File: src/rtl/timer_run_ctrl.sv
// Stopwatch run/pause/clear sequencer: button conditioning, 1 Hz prescaler, run FSM, display mux.
// Build option ALARM_BLINK_EN: alarm toggles on every tick while in DONE instead of holding steady.
module timer_run_ctrl #(
    parameter int CLK_HZ     = 50000000,
    parameter int TICK_HZ    = 1,
    parameter int DEB_CYCLES = 1000000
) (
    input  logic        clk,
    input  logic        rst,
    input  logic        btn_start,
    input  logic        btn_clear,
    input  logic        sw_mode,
    input  logic [23:0] up_time,
    input  logic [23:0] down_time,
    input  logic        down_zero,
    output logic        tick_en_up,
    output logic        tick_en_down,
    output logic        clr_up,
    output logic        clr_down,
    output logic [23:0] disp_bus,
    output logic [1:0]  state,
    output logic        alarm
);

    localparam int PRE   = CLK_HZ / TICK_HZ;
    localparam int PRE_W = (PRE > 1) ? $clog2(PRE) : 1;
    localparam int DEB_W = (DEB_CYCLES > 1) ? $clog2(DEB_CYCLES) : 1;
    localparam logic [PRE_W-1:0] PRE_LAST = PRE_W'(PRE - 1);
    localparam logic [DEB_W-1:0] DEB_LAST = DEB_W'(DEB_CYCLES - 1);

    typedef enum logic [1:0] {
        S_IDLE  = 2'd0,
        S_RUN   = 2'd1,
        S_PAUSE = 2'd2,
        S_DONE  = 2'd3
    } state_t;

    logic             start_s1_q, start_s2_q;
    logic             clear_s1_q, clear_s2_q;
    logic             mode_s1_q, mode_s2_q;

    logic             start_acc_q, start_acc_d;
    logic             clear_acc_q, clear_acc_d;
    logic [DEB_W-1:0] start_cnt_q, start_cnt_d;
    logic [DEB_W-1:0] clear_cnt_q, clear_cnt_d;
    logic             start_press_q, start_press_d;
    logic             clear_press_q, clear_press_d;

    state_t           state_q;
    logic             alarm_q;
    logic             clr_up_q, clr_down_q;
    logic             mode_q;
    logic [PRE_W-1:0] pre_q;
    logic             tick_state;
    logic             tick;

    // Accepted level flips only after DEB_CYCLES consecutive differing samples.
    always_comb begin
        start_acc_d = start_acc_q;
        start_cnt_d = '0;
        if (start_s2_q != start_acc_q) begin
            if (start_cnt_q == DEB_LAST) begin
                start_acc_d = start_s2_q;
            end else begin
                start_cnt_d = start_cnt_q + DEB_W'(1);
            end
        end

        clear_acc_d = clear_acc_q;
        clear_cnt_d = '0;
        if (clear_s2_q != clear_acc_q) begin
            if (clear_cnt_q == DEB_LAST) begin
                clear_acc_d = clear_s2_q;
            end else begin
                clear_cnt_d = clear_cnt_q + DEB_W'(1);
            end
        end

        start_press_d = start_acc_d & ~start_acc_q;
        clear_press_d = clear_acc_d & ~clear_acc_q;
    end

    always_ff @(posedge clk or negedge rst) begin
        if (!rst) begin
            start_s1_q    <= 1'b0;
            start_s2_q    <= 1'b0;
            clear_s1_q    <= 1'b0;
            clear_s2_q    <= 1'b0;
            mode_s1_q     <= 1'b0;
            mode_s2_q     <= 1'b0;
            start_acc_q   <= 1'b0;
            clear_acc_q   <= 1'b0;
            start_cnt_q   <= '0;
            clear_cnt_q   <= '0;
            start_press_q <= 1'b0;
            clear_press_q <= 1'b0;
        end else begin
            start_s1_q    <= btn_start;
            start_s2_q    <= start_s1_q;
            clear_s1_q    <= btn_clear;
            clear_s2_q    <= clear_s1_q;
            mode_s1_q     <= sw_mode;
            mode_s2_q     <= mode_s1_q;
            start_acc_q   <= start_acc_d;
            clear_acc_q   <= clear_acc_d;
            start_cnt_q   <= start_cnt_d;
            clear_cnt_q   <= clear_cnt_d;
            start_press_q <= start_press_d;
            clear_press_q <= clear_press_d;
        end
    end

`ifdef ALARM_BLINK_EN
    assign tick_state = (state_q == S_RUN) || (state_q == S_DONE);
`else
    assign tick_state = (state_q == S_RUN);
`endif
    assign tick = tick_state && (pre_q == PRE_LAST);

    // Clear has top priority; inside RUN, expiry outranks a start press.
    always_ff @(posedge clk or negedge rst) begin
        if (!rst) begin
            state_q    <= S_IDLE;
            alarm_q    <= 1'b0;
            clr_up_q   <= 1'b0;
            clr_down_q <= 1'b0;
            mode_q     <= 1'b0;
            pre_q      <= '0;
        end else begin
            clr_up_q   <= 1'b0;
            clr_down_q <= 1'b0;
            if (state_q == S_IDLE || state_q == S_PAUSE) begin
                mode_q <= mode_s2_q;
            end
            if (clear_press_q) begin
                state_q <= S_IDLE;
                alarm_q <= 1'b0;
                pre_q   <= '0;
                if (mode_q) begin
                    clr_down_q <= 1'b1;
                end else begin
                    clr_up_q <= 1'b1;
                end
            end else begin
                case (state_q)
                    S_IDLE: begin
                        pre_q <= '0;
                        if (start_press_q && !(mode_q && down_zero)) begin
                            state_q <= S_RUN;
                        end
                    end
                    S_RUN: begin
                        pre_q <= tick ? '0 : pre_q + PRE_W'(1);
                        if (tick && mode_q && down_zero) begin
                            state_q <= S_DONE;
                            alarm_q <= 1'b1;
                        end else if (start_press_q) begin
                            state_q <= S_PAUSE;
                        end
                    end
                    S_PAUSE: begin
                        if (start_press_q) begin
                            state_q <= S_RUN;
                        end
                    end
                    S_DONE: begin
                        if (start_press_q) begin
                            state_q <= S_IDLE;
                            alarm_q <= 1'b0;
                            pre_q   <= '0;
                        end else begin
`ifdef ALARM_BLINK_EN
                            pre_q <= tick ? '0 : pre_q + PRE_W'(1);
                            if (tick) begin
                                alarm_q <= ~alarm_q;
                            end
`else
                            pre_q <= '0;
`endif
                        end
                    end
                    default: state_q <= S_IDLE;
                endcase
            end
        end
    end

    assign tick_en_up   = tick & ~mode_q;
    assign tick_en_down = tick & mode_q & ~down_zero;
    assign clr_up       = clr_up_q;
    assign clr_down     = clr_down_q;
    assign disp_bus     = mode_q ? down_time : up_time;
    assign state        = state_q;
    assign alarm        = alarm_q;

endmodule

File: config.mk
export PLATFORM = asap7
export DESIGN_NAME = timer_run_ctrl
export DESIGN_NICKNAME = d
export VERILOG_FILES = /design/src/rtl/timer_run_ctrl.sv
export SDC_FILE = /design/constraint.sdc
export NUM_CORES = 1
export LEC_CHECK = 0
export BUFFER_PORTS_ARGS = -buffer_cell BUFx2_ASAP7_75t_R
export CAP_MARGIN = 20
export CORE_UTILIZATION = 25
export CORNER = BC
export DETAILED_ROUTE_END_ITERATION = 10
export GPL_TIMING_DRIVEN = 0
export SYNTH_ARGS = -nofsm -noshare
export SYNTH_HDL_FRONTEND = slang
export SYNTH_SLANG_ARGS = --single-unit
File: constraint.sdc
# times in ps, capacitances in fF
create_clock -name clk -period 270 [get_ports clk]
set_input_delay 13.5 -clock clk [delete_from_list [all_inputs] [get_ports clk]]
set_output_delay 13.5 -clock clk [all_outputs]
set_load 2 [all_outputs]
==> metrics.txt, run 1 <==
Yosys reg bits=between 80 and 90; Hold Crit Endpoint=state[0]$_DFFE_PN0P_; outcome=completed; Post-Syn Area per Cell=~0.15 um^2; max cap viols=0; RSZ-0062 raised after global routing=false; WL final=between 1 and 1.5 mm; Setup Viol. Count Final=0; Yosys warning count=1; kind of critical path=reg2out; Reg2Reg Depth=5; Setup Slack @ Placement=between 20 and 30 ps; clock network fraction of total power=0.442; ANT cells=0; I/O pin count=85; Root Buffer=BUFx4; Vias=4541; asr flop ratio synth=1.00; ratio of cells with drive above 1 in the final layout=0.360; largest net degree at the start of global routing=34; Max-Slew Margin vs Limit=0.752; fin util=0.322; # Post-CTS Setup Buffers=0; CP Max Fanout=5; die footprint=between 300 and 400 um^2; final RePlAce weighted congestion=0.523; reg2reg start=start_cnt_q[0]$_DFF_PN0_; WP data arrival=237 ps; total CTS buffers=9; fmax=3990 MHz; leakage power=36.7 nW; Gate Count Post-Synth=about 420; DRC viols=0; die span in y=about 18 um; pwr/cell area=8300 mW/mm^2; Switching Power=0.000223 W; Tightest Pin Transition=just under 80 ps; Seq/Total Area, Yosys=0.490; vias in the first global route=approximately 4000; RR Endpoint=start_cnt_q[17]$_DFF_PN0_; core box area=around 250 um^2; cts hold-fix bufs=16; worst vdd ir=0.00292 V; Setup WS post-layout=between 15 and 20 ps; wl on M2=about 540 um; HPWL Detailed=898 um; worst hold path class=in2reg; WL/cell=around 1.6 um; Initial Util=0.255; CTS tree=built; WHS Path Cells=4; Pwr Total=about 0.00066 W; Yosys cell types=32; Tot GR Track Use=0.0462; Detailed Routing Iterations Pass 1=4; post-synthesis adder-cell area fraction=0; HP Start=down_zero; simple-gate share of the synthesized area=0.325; layout net count=671; crit path time final=around 250 ps; Sw Share=0.336; complex-gate fraction of the synthesized area=0.111; Avg Vias per Cell=6.15; Final Hold Viols=0; FP Rows=58; ANT nets after route=0; Chip Width=about 18 um; crit share post-route=0.928; clock sink total=82; post-CTS resize count=0; number of port buffers=84; Reg2Reg Setup Slack=between 20 and 30 ps; htree depth=3; Area Overhead vs Synth=26.1%; largest family of logic cells by synthesized area=simple AND/OR/NAND/NOR gates; Cell Int Power=0.000441 W; first-pass GRT wire length=around 2 mm; crit end category=output port; power share of the combinational group=0.153; DRT iter0 DRCs=just under 100; XOR/XNOR Fraction of Synth Area=0.0379; Max Transition Viols Final=0; critical path launch point=pre_q[4]$_DFFE_PN0P_; setup TNS=0 ps; synthesized cell area=~63 um^2; sequential group share of total power=0.405; Startpoint Class=flip-flop; M3 wire length=around 520 um; aggregate global routing overflow=0; Primary FF master, synth=DFFASRHQNx1; clock skew=about 3.7 ps; M4 Wirelength=between 100 and 150 um; clock buffer depth=2; Required @ worst endpoint=257 ps; clock slew at reported path FFs=20 ps; Clock Latency Late Sink=approximately 49 ps
## metal layers
metal | share of wire | GRT usage
M2 | 0.44 | 0.121
M4 | 0.12 | 0.0207
M6 | 0 | 0
M3 | 0.43 | 0.0793
M5 | 0.0091 | 0.00790
M7 | 0 | 0
## synthesized netlist by cell type (3+ instances only)
cell type     n  area share
OR5x1        10       0.018
OR4x2         3      0.0055
INVx1        27       0.019
OR3x1        23       0.032
NOR3x1        4       0.010
AND4x1       11       0.018
NAND2x1      32       0.044
AND3x1       45       0.062
OA211x2      11       0.020
BUFx2        13       0.015
OAI21x1      20       0.037
OR4x1        12       0.019
XNOR2x2       4       0.010
OR2x2         9       0.012
NOR2x1       11       0.015
AOI21x1       3      0.0055
AO21x1       25       0.034
OA21x2        3      0.0048
AND5x1        8       0.015
XOR2x2       11       0.028
DFFASRHQNx1  82        0.49
AND2x2       43       0.059
## placed cells by master, fill, tap and decap left out, types with 3 or more instances in the layout
cell type      n
BUFx2        113
DFFASRHQNx1   82
TIEHIx1       82
AND3x1        45
AND2x2        43
NAND2x1       32
INVx1         27
AO21x1        25
OR3x1         23
OAI21x1       20
OR4x1         12
NOR2x1        11
AND4x1        11
XOR2x2        11
OA211x2       11
OR5x1         10
OR2x2          9
BUFx4          9
AND5x1         8
NOR3x1         4
XNOR2x2        4
AOI21x1        3
OR4x2          3
OA21x2         3
## power by group through the flow
stage                     clock network [W]  registers [W]   logic, W
after detailed placement                  0       0.000277  0.0000969
after global placement                    0       0.000277  0.0000926
after CTS                          0.000301       0.000269   0.000102
final                              0.000294       0.000269   0.000101
after floorplan                           0       0.000277  0.0000520
after global routing               0.000314       0.000269   0.000107
## per-stage QoR
step	std cells	instance area, um^2	hold WS, ps
floorplan	504	67.0	-3.40
global placement	704	76.5	14.6
detailed placement	706	77.1	14.6
CTS	738	80.0	4.76
global route	738	80.0	3.87
finish	738	80.0	5.56
## cell type report
type	count	area [um^2]
Timing Repair Buffer	102	7.93
Tie cell	82	3.59
Fill cell	1142	169
Buffer	14	1.04
Clock inverter	5	0.452
Multi-Input combinational cell	298	30.0
Inverter	28	1.24
Tap cell	116	3.38
Clock buffer	11	1.27
Sequential cell	82	31.1
## worst max-delay path, stage by stage, from the launching register on
cell	delay, ps
DFFASRHQNx1	60
OR3x1	38
NOR2x1	10
AND5x1	32
AND5x1	30
BUFx2	17
## state kept, by name, summed over array words and instances (netlist names), 2 cells and up
register and flops:
pre_q 26, start_cnt_q 20, state 2, clear_cnt_q 20
## how the worst max path moves through the flow
stage / cells after the start / endpoint
finish: 5 / tick_en_down
global placement: 6 / clear_cnt_q[17]$_DFF_PN0_
global route: 5 / tick_en_down
detailed placement: 6 / clear_cnt_q[17]$_DFF_PN0_
floorplan: 6 / clear_cnt_q[17]$_DFF_PN0_
CTS: 5 / tick_en_down
## kinds of logic (layout without fill, tap and decap cells)
| kind of cell | Yosys count | after routing |
|---|---|---|
| AOI/OAI and AO/OA | 65 | 65 |
| buffers and inverters | 42 | 160 |
| other | 1 | 82 |
| xor gates and xnor gates | 15 | 15 |
| DFF | 82 | 82 |
| and+or+nand+nor | 218 | 218 |
No activity file was read; power rests on OpenSTA's default activity.
==> run 2, diff against run 1 <==
--- a/config.mk
+++ b/config.mk
@@ -10,7 +10,7 @@
 export CORE_UTILIZATION = 25
 export CORNER = BC
 export DETAILED_ROUTE_END_ITERATION = 10
-export GPL_TIMING_DRIVEN = 0
+export GPL_TIMING_DRIVEN = 1
 export SYNTH_ARGS = -nofsm -noshare
 export SYNTH_HDL_FRONTEND = slang
 export SYNTH_SLANG_ARGS = --single-unit
==> constraint.sdc (replaced) <==
# times in ps, capacitances in fF
create_clock -name clk -period 270 [get_ports clk]
set_input_delay 27 -clock clk [delete_from_list [all_inputs] [get_ports clk]]
set_output_delay 27 -clock clk [all_outputs]
set_load 2 [all_outputs]
==> metrics.txt, run 2 (synthesis gave the netlist of run 1 again) <==
first-pass GRT wire length=around 2 mm; M3 wire length=about 510 um; clock sink total=82; htree depth=3; crit share post-route=0.959; Crit path largest cell delay=approximately 54 ps; Clock Latency Late Sink=49 ps; CP top delay family=simple AND/OR/NAND/NOR gates; kind of critical path=reg2out; WL final=1.21 mm; Startpoint Class=flip-flop; CTS tree=built; M4 Wirelength=around 140 um; clock buffer depth=2; most used cell along the critical path=AND5x1; Reg2Reg Depth=5; Chip Width=about 18 um; Biggest register=pre_q; WL/cell=roughly 1.7 um; FP Rows=58; max cap viols=0; Detailed Routing Iterations Pass 1=3; final hold slack=roughly 5.3 ps; die footprint=~320 um^2; ANT nets after route=0; number of port buffers=84; commonest non-fill, non-tap cell in the layout=BUFx2; die span in y=about 18 um; placed insts=roughly 700; Finished Layout Cells=between 700 and 800; fin util=0.319; Highest Signal Layer=M5; clock skew=~4.4 ps; Largest regs=pre_q x26, clear_cnt_q x20, start_cnt_q x20; vias in the first global route=slightly above 4000; Buf/Inv on CP=2; Final Hold Viols=0; Pwr Total=between 0.0006 and 0.0007 W; crit path time final=about 260 ps; Vias=4499; DRT iter0 DRCs=between 90 and 100; outcome=completed; RSZ-0062 raised after global routing=false; final RePlAce weighted congestion=~0.52; Tightest Pin Transition=approximately 110 ps; setup TNS=0 ps; Tot GR Track Use=0.0465; Max-Slew Margin vs Limit=0.666; pwr/cell area=8680 mW/mm^2; Root Buffer=BUFx4; fmax=slightly below 4000 MHz; core box area=249 um^2; Initial Util=0.255; HPWL Detailed=878 um; worst vdd ir=between 0.003 and 0.004 V; Avg Vias per Cell=6.16; wl on M2=approximately 540 um; reg2reg start=pre_q[9]$_DFFE_PN0P_; most frequent cells in the layout=BUFx2, DFFASRHQNx1, TIEHIx1, AND3x1, AND2x2; crit end category=output port; # Post-CTS Setup Buffers=0; Reg2Reg Setup Slack=between 20 and 25 ps; CP Max Fanout=4; worst hold path class=in2async; Worst path slowest cell=DFFASRHQNx1; layout net count=between 600 and 700; Required @ worst endpoint=~240 ps; Area Overhead vs Synth=25.2%; I/O pin count=85; RR Endpoint=pre_q[17]$_DFFE_PN0P_; DRC viols=0; clock slew at reported path FFs=between 15 and 20 ps; ratio of cells with drive above 1 in the final layout=0.352; total CTS buffers=9; Max Transition Viols Final=0; largest net degree at the start of global routing=36; CP cell instances=OR4x1 -> INVx1 -> AND5x1 -> AND5x1 -> BUFx2; Setup Viol. Count Final=0; WP data arrival=232 ps; leakage power=36.8 nW; ANT cells=0; Largest register FFs=26; aggregate global routing overflow=0
-- run 2: cell count changes in the layout (fill, tap and decap cells not counted), sizes merged --
cell	previous run	this run
BUF	127	122
INV	33	30
-- run 2: area by class of cell --
class / instances / area (um^2)
repair buffers: 108 / 8.14
tie cells: 82 / 3.59
fillers: 1114 / 169
well taps: 116 / 3.38
clock buffers: 14 / 1.75
flip-flops and latches: 82 / 31.1
clock inverters: 2 / 0.190
multi-input cells: 298 / 30.0
inverters: 28 / 1.24
-- run 2: through the flow --
step                instance area (um^2)  worst slack [ps]
floorplan                           67.0              37.9
global placement                    76.7              31.3
detailed placement                  76.7              29.0
CTS                                 79.4              8.83
global route                        79.4              2.14
finish                              79.4              10.9
-- run 2: worst max-delay path by stage --
stage,startpoint,endpoint,cells after the start
2_1_floorplan,clear_cnt_q[1]$_DFF_PN0_,clear_cnt_q[17]$_DFF_PN0_,6
3_3_place_gp,pre_q[9]$_DFFE_PN0P_,pre_q[17]$_DFFE_PN0P_,5
3_5_place_dp,pre_q[9]$_DFFE_PN0P_,pre_q[17]$_DFFE_PN0P_,5
4_1_cts,pre_q[20]$_DFFE_PN0P_,tick_en_down,5
5_1_grt,pre_q[20]$_DFFE_PN0P_,tick_en_down,5
6_report,pre_q[20]$_DFFE_PN0P_,tick_en_down,5
-- run 2: repair_timing --
action / CTS / global route
hold buffers: 10 / 0
hold endpoints to repair: 32 / 0
resized for setup: 0 / 0
-- run 2: routing by layer --
layer  track usage  up-vias
M1               -     1783
M2           0.126     2506
M3          0.0782      199
M4          0.0186       11
M5         0.00790        0
M6               0        0
M7               0        -
-- run 2: where the power goes --
| part | internal, W | total [W] | switching [W] |
|---|---|---|---|
| registers | 0.000264 | 0.000269 | 0.00000492 |
| logic | 0.0000467 | 0.0000960 | 0.0000493 |
| clock network | 0.000164 | 0.000324 | 0.000160 |
==> run 3, diff against run 2 <==
--- a/config.mk
+++ b/config.mk
@@ -7,6 +7,7 @@
 export LEC_CHECK = 0
 export BUFFER_PORTS_ARGS = -buffer_cell BUFx2_ASAP7_75t_R
 export CAP_MARGIN = 20
+export CORE_ASPECT_RATIO = 2
 export CORE_UTILIZATION = 25
 export CORNER = BC
 export DETAILED_ROUTE_END_ITERATION = 10
==> metrics.txt, run 3 (synthesis gave the netlist of run 1 again) <==
total CTS buffers=9; post-CTS resize count=0; # Post-CTS Setup Buffers=0; RSZ-0062 raised after global routing=false; Largest register FFs=26; WL final=about 1.3 mm; wl on M2=463 um; Startpoint Class=flip-flop; Chip Width=~13 um; WL/cell=between 1.5 and 2 um; Sw Share=0.311; worst hold path class=in2async; setup TNS=0 ps; die span in y=24.5 um; Avg Vias per Cell=5.86; first-pass GRT wire length=about 2.1 mm; Switching Power=approximately 0.00023 W; Clock Latency Late Sink=~42 ps; CTS tree=built; worst vdd ir=between 0.003 and 0.004 V; final RePlAce weighted congestion=around 0.52; Cell Int Power=between 0.0005 and 0.0006 W; pwr/cell area=approximately 9000 mW/mm^2; Setup Viol. Count Final=0; clock sink total=slightly above 80; layout net count=~660; crit end category=output port; DRC viols=0; ratio of cells with drive above 1 in the final layout=0.346; Tot GR Track Use=0.0501; M4 Wirelength=about 97 um; htree depth=3; Max Transition Viols Final=0; aggregate global routing overflow=0; outcome=completed; clock slew at reported path FFs=approximately 13 ps; largest net degree at the start of global routing=38; Largest regs=pre_q x26, clear_cnt_q x20, start_cnt_q x20; fmax=between 3000 and 4000 MHz; crit path time final=between 200 and 300 ps; WP data arrival=225 ps; CP Max Fanout=5; max cap viols=0; most frequent cells in the layout=BUFx2, DFFASRHQNx1, TIEHIx1, AND3x1, AND2x2; Vias=4540; Area Overhead vs Synth=27.6%; number of port buffers=84; FP Rows=between 80 and 90; Biggest register=pre_q; I/O pin count=between 80 and 90; HPWL Detailed=between 1 and 1.5 mm; ANT cells=0; sequential group share of total power=0.370; Max-Slew Margin vs Limit=0.545; die footprint=~330 um^2; Tightest Pin Transition=about 150 ps; Required @ worst endpoint=between 200 and 250 ps; clock skew=2.74 ps; clock buffer depth=2; vias in the first global route=4226; M3 wire length=740 um; crit share post-route=0.934; ANT nets after route=0; Detailed Routing Iterations Pass 1=3; core box area=252 um^2; power share of the combinational group=0.130; commonest non-fill, non-tap cell in the layout=BUFx2; Root Buffer=BUFx8; leakage power=between 30 and 40 nW; fin util=0.321; clock network fraction of total power=0.499; Reg2Reg Depth=5; Final Hold Viols=0; kind of critical path=reg2out; number of fill cells=between 1000 and 1500; DRT iter0 DRCs=101; Initial Util=0.252
==> run 3: timing repair <==
item                                    4_1_cts  5_1_grt
endpoints found under the setup margin        0        0
hold endpoints to repair                      3        0
hold buffers                                  6        0
==> run 3: layout make-up <==
cell class	instances	area, um^2	area share
well taps	166	4.84	0.0598
clock inverters	5	0.437	0.00541
multi-input cells	298	30.0	0.371
repair buffers	103	7.81	0.0966
flip-flops and latches	82	31.1	0.384
clock buffers	11	1.88	0.0232
inverters	28	1.24	0.0153
tie cells	82	3.59	0.0443
==> run 3: final timing paths <==
kind | from | endpoint | slack, ps
max in group asynchronous | rst | clear_cnt_q[2]$_DFF_PN0_ | 187
setup / recovery | pre_q[0]$_DFFE_PN0P_ | tick_en_down | 18
min in group clk | btn_start | start_s1_q$_DFF_PN0_ | 7
setup reg to reg | pre_q[0]$_DFFE_PN0P_ | pre_q[17]$_DFFE_PN0P_ | 25
hold reg to reg | clear_s1_q$_DFF_PN0_ | clear_s2_q$_DFF_PN0_ | 31
hold / removal | rst | mode_s2_q$_DFF_PN0_ | 2
==> run 3: power by group through the flow <==
stage          Sequential [W]  Clock [W]  Combinational [W]
6_report             0.000271   0.000365          0.0000954
5_1_grt              0.000271   0.000384           0.000101
4_1_cts              0.000271   0.000372          0.0000960
3_5_place_dp         0.000277          0          0.0000941
3_3_place_gp         0.000277          0          0.0000939
2_1_floorplan        0.000277          0          0.0000520
==> run 3: critical path, cell delays in order, from the launching register on <==
cell and delay, ps:
DFFASRHQNx1 54, OR4x1 40, NOR2x1 11, AND5x1 32
AND5x1 30, BUFx2 17
==> run 3: through the flow <==
| step | power, W | hold WS, ps | worst slack [ps] | std cells | area (um^2) |
|---|---|---|---|---|---|
| 2_1_floorplan | 0.000329 | 10.1 | 37.9 | 504 | 67.0 |
| 3_3_place_gp | 0.000371 | 28.1 | 30.2 | 753 | 78.2 |
| 3_5_place_dp | 0.000372 | 28.2 | 29.8 | 753 | 78.2 |
| 4_1_cts | 0.000739 | 5.02 | 16.5 | 775 | 80.9 |
| 5_1_grt | 0.000756 | 4.57 | 12.3 | 775 | 80.9 |
| 6_report | 0.000731 | 1.70 | 17.7 | 775 | 80.9 |
==> run 3: layer usage <==
layer / global-route usage / part of all wire / vias to the layer above
M7: 0 / 0 / -
M6: 0 / 0 / 0
M5: 0.0149 / 0.019 / 0
M4: 0.0149 / 0.073 / 21
M3: 0.114 / 0.56 / 192
M2: 0.0983 / 0.35 / 2554
M1: - / - / 1773
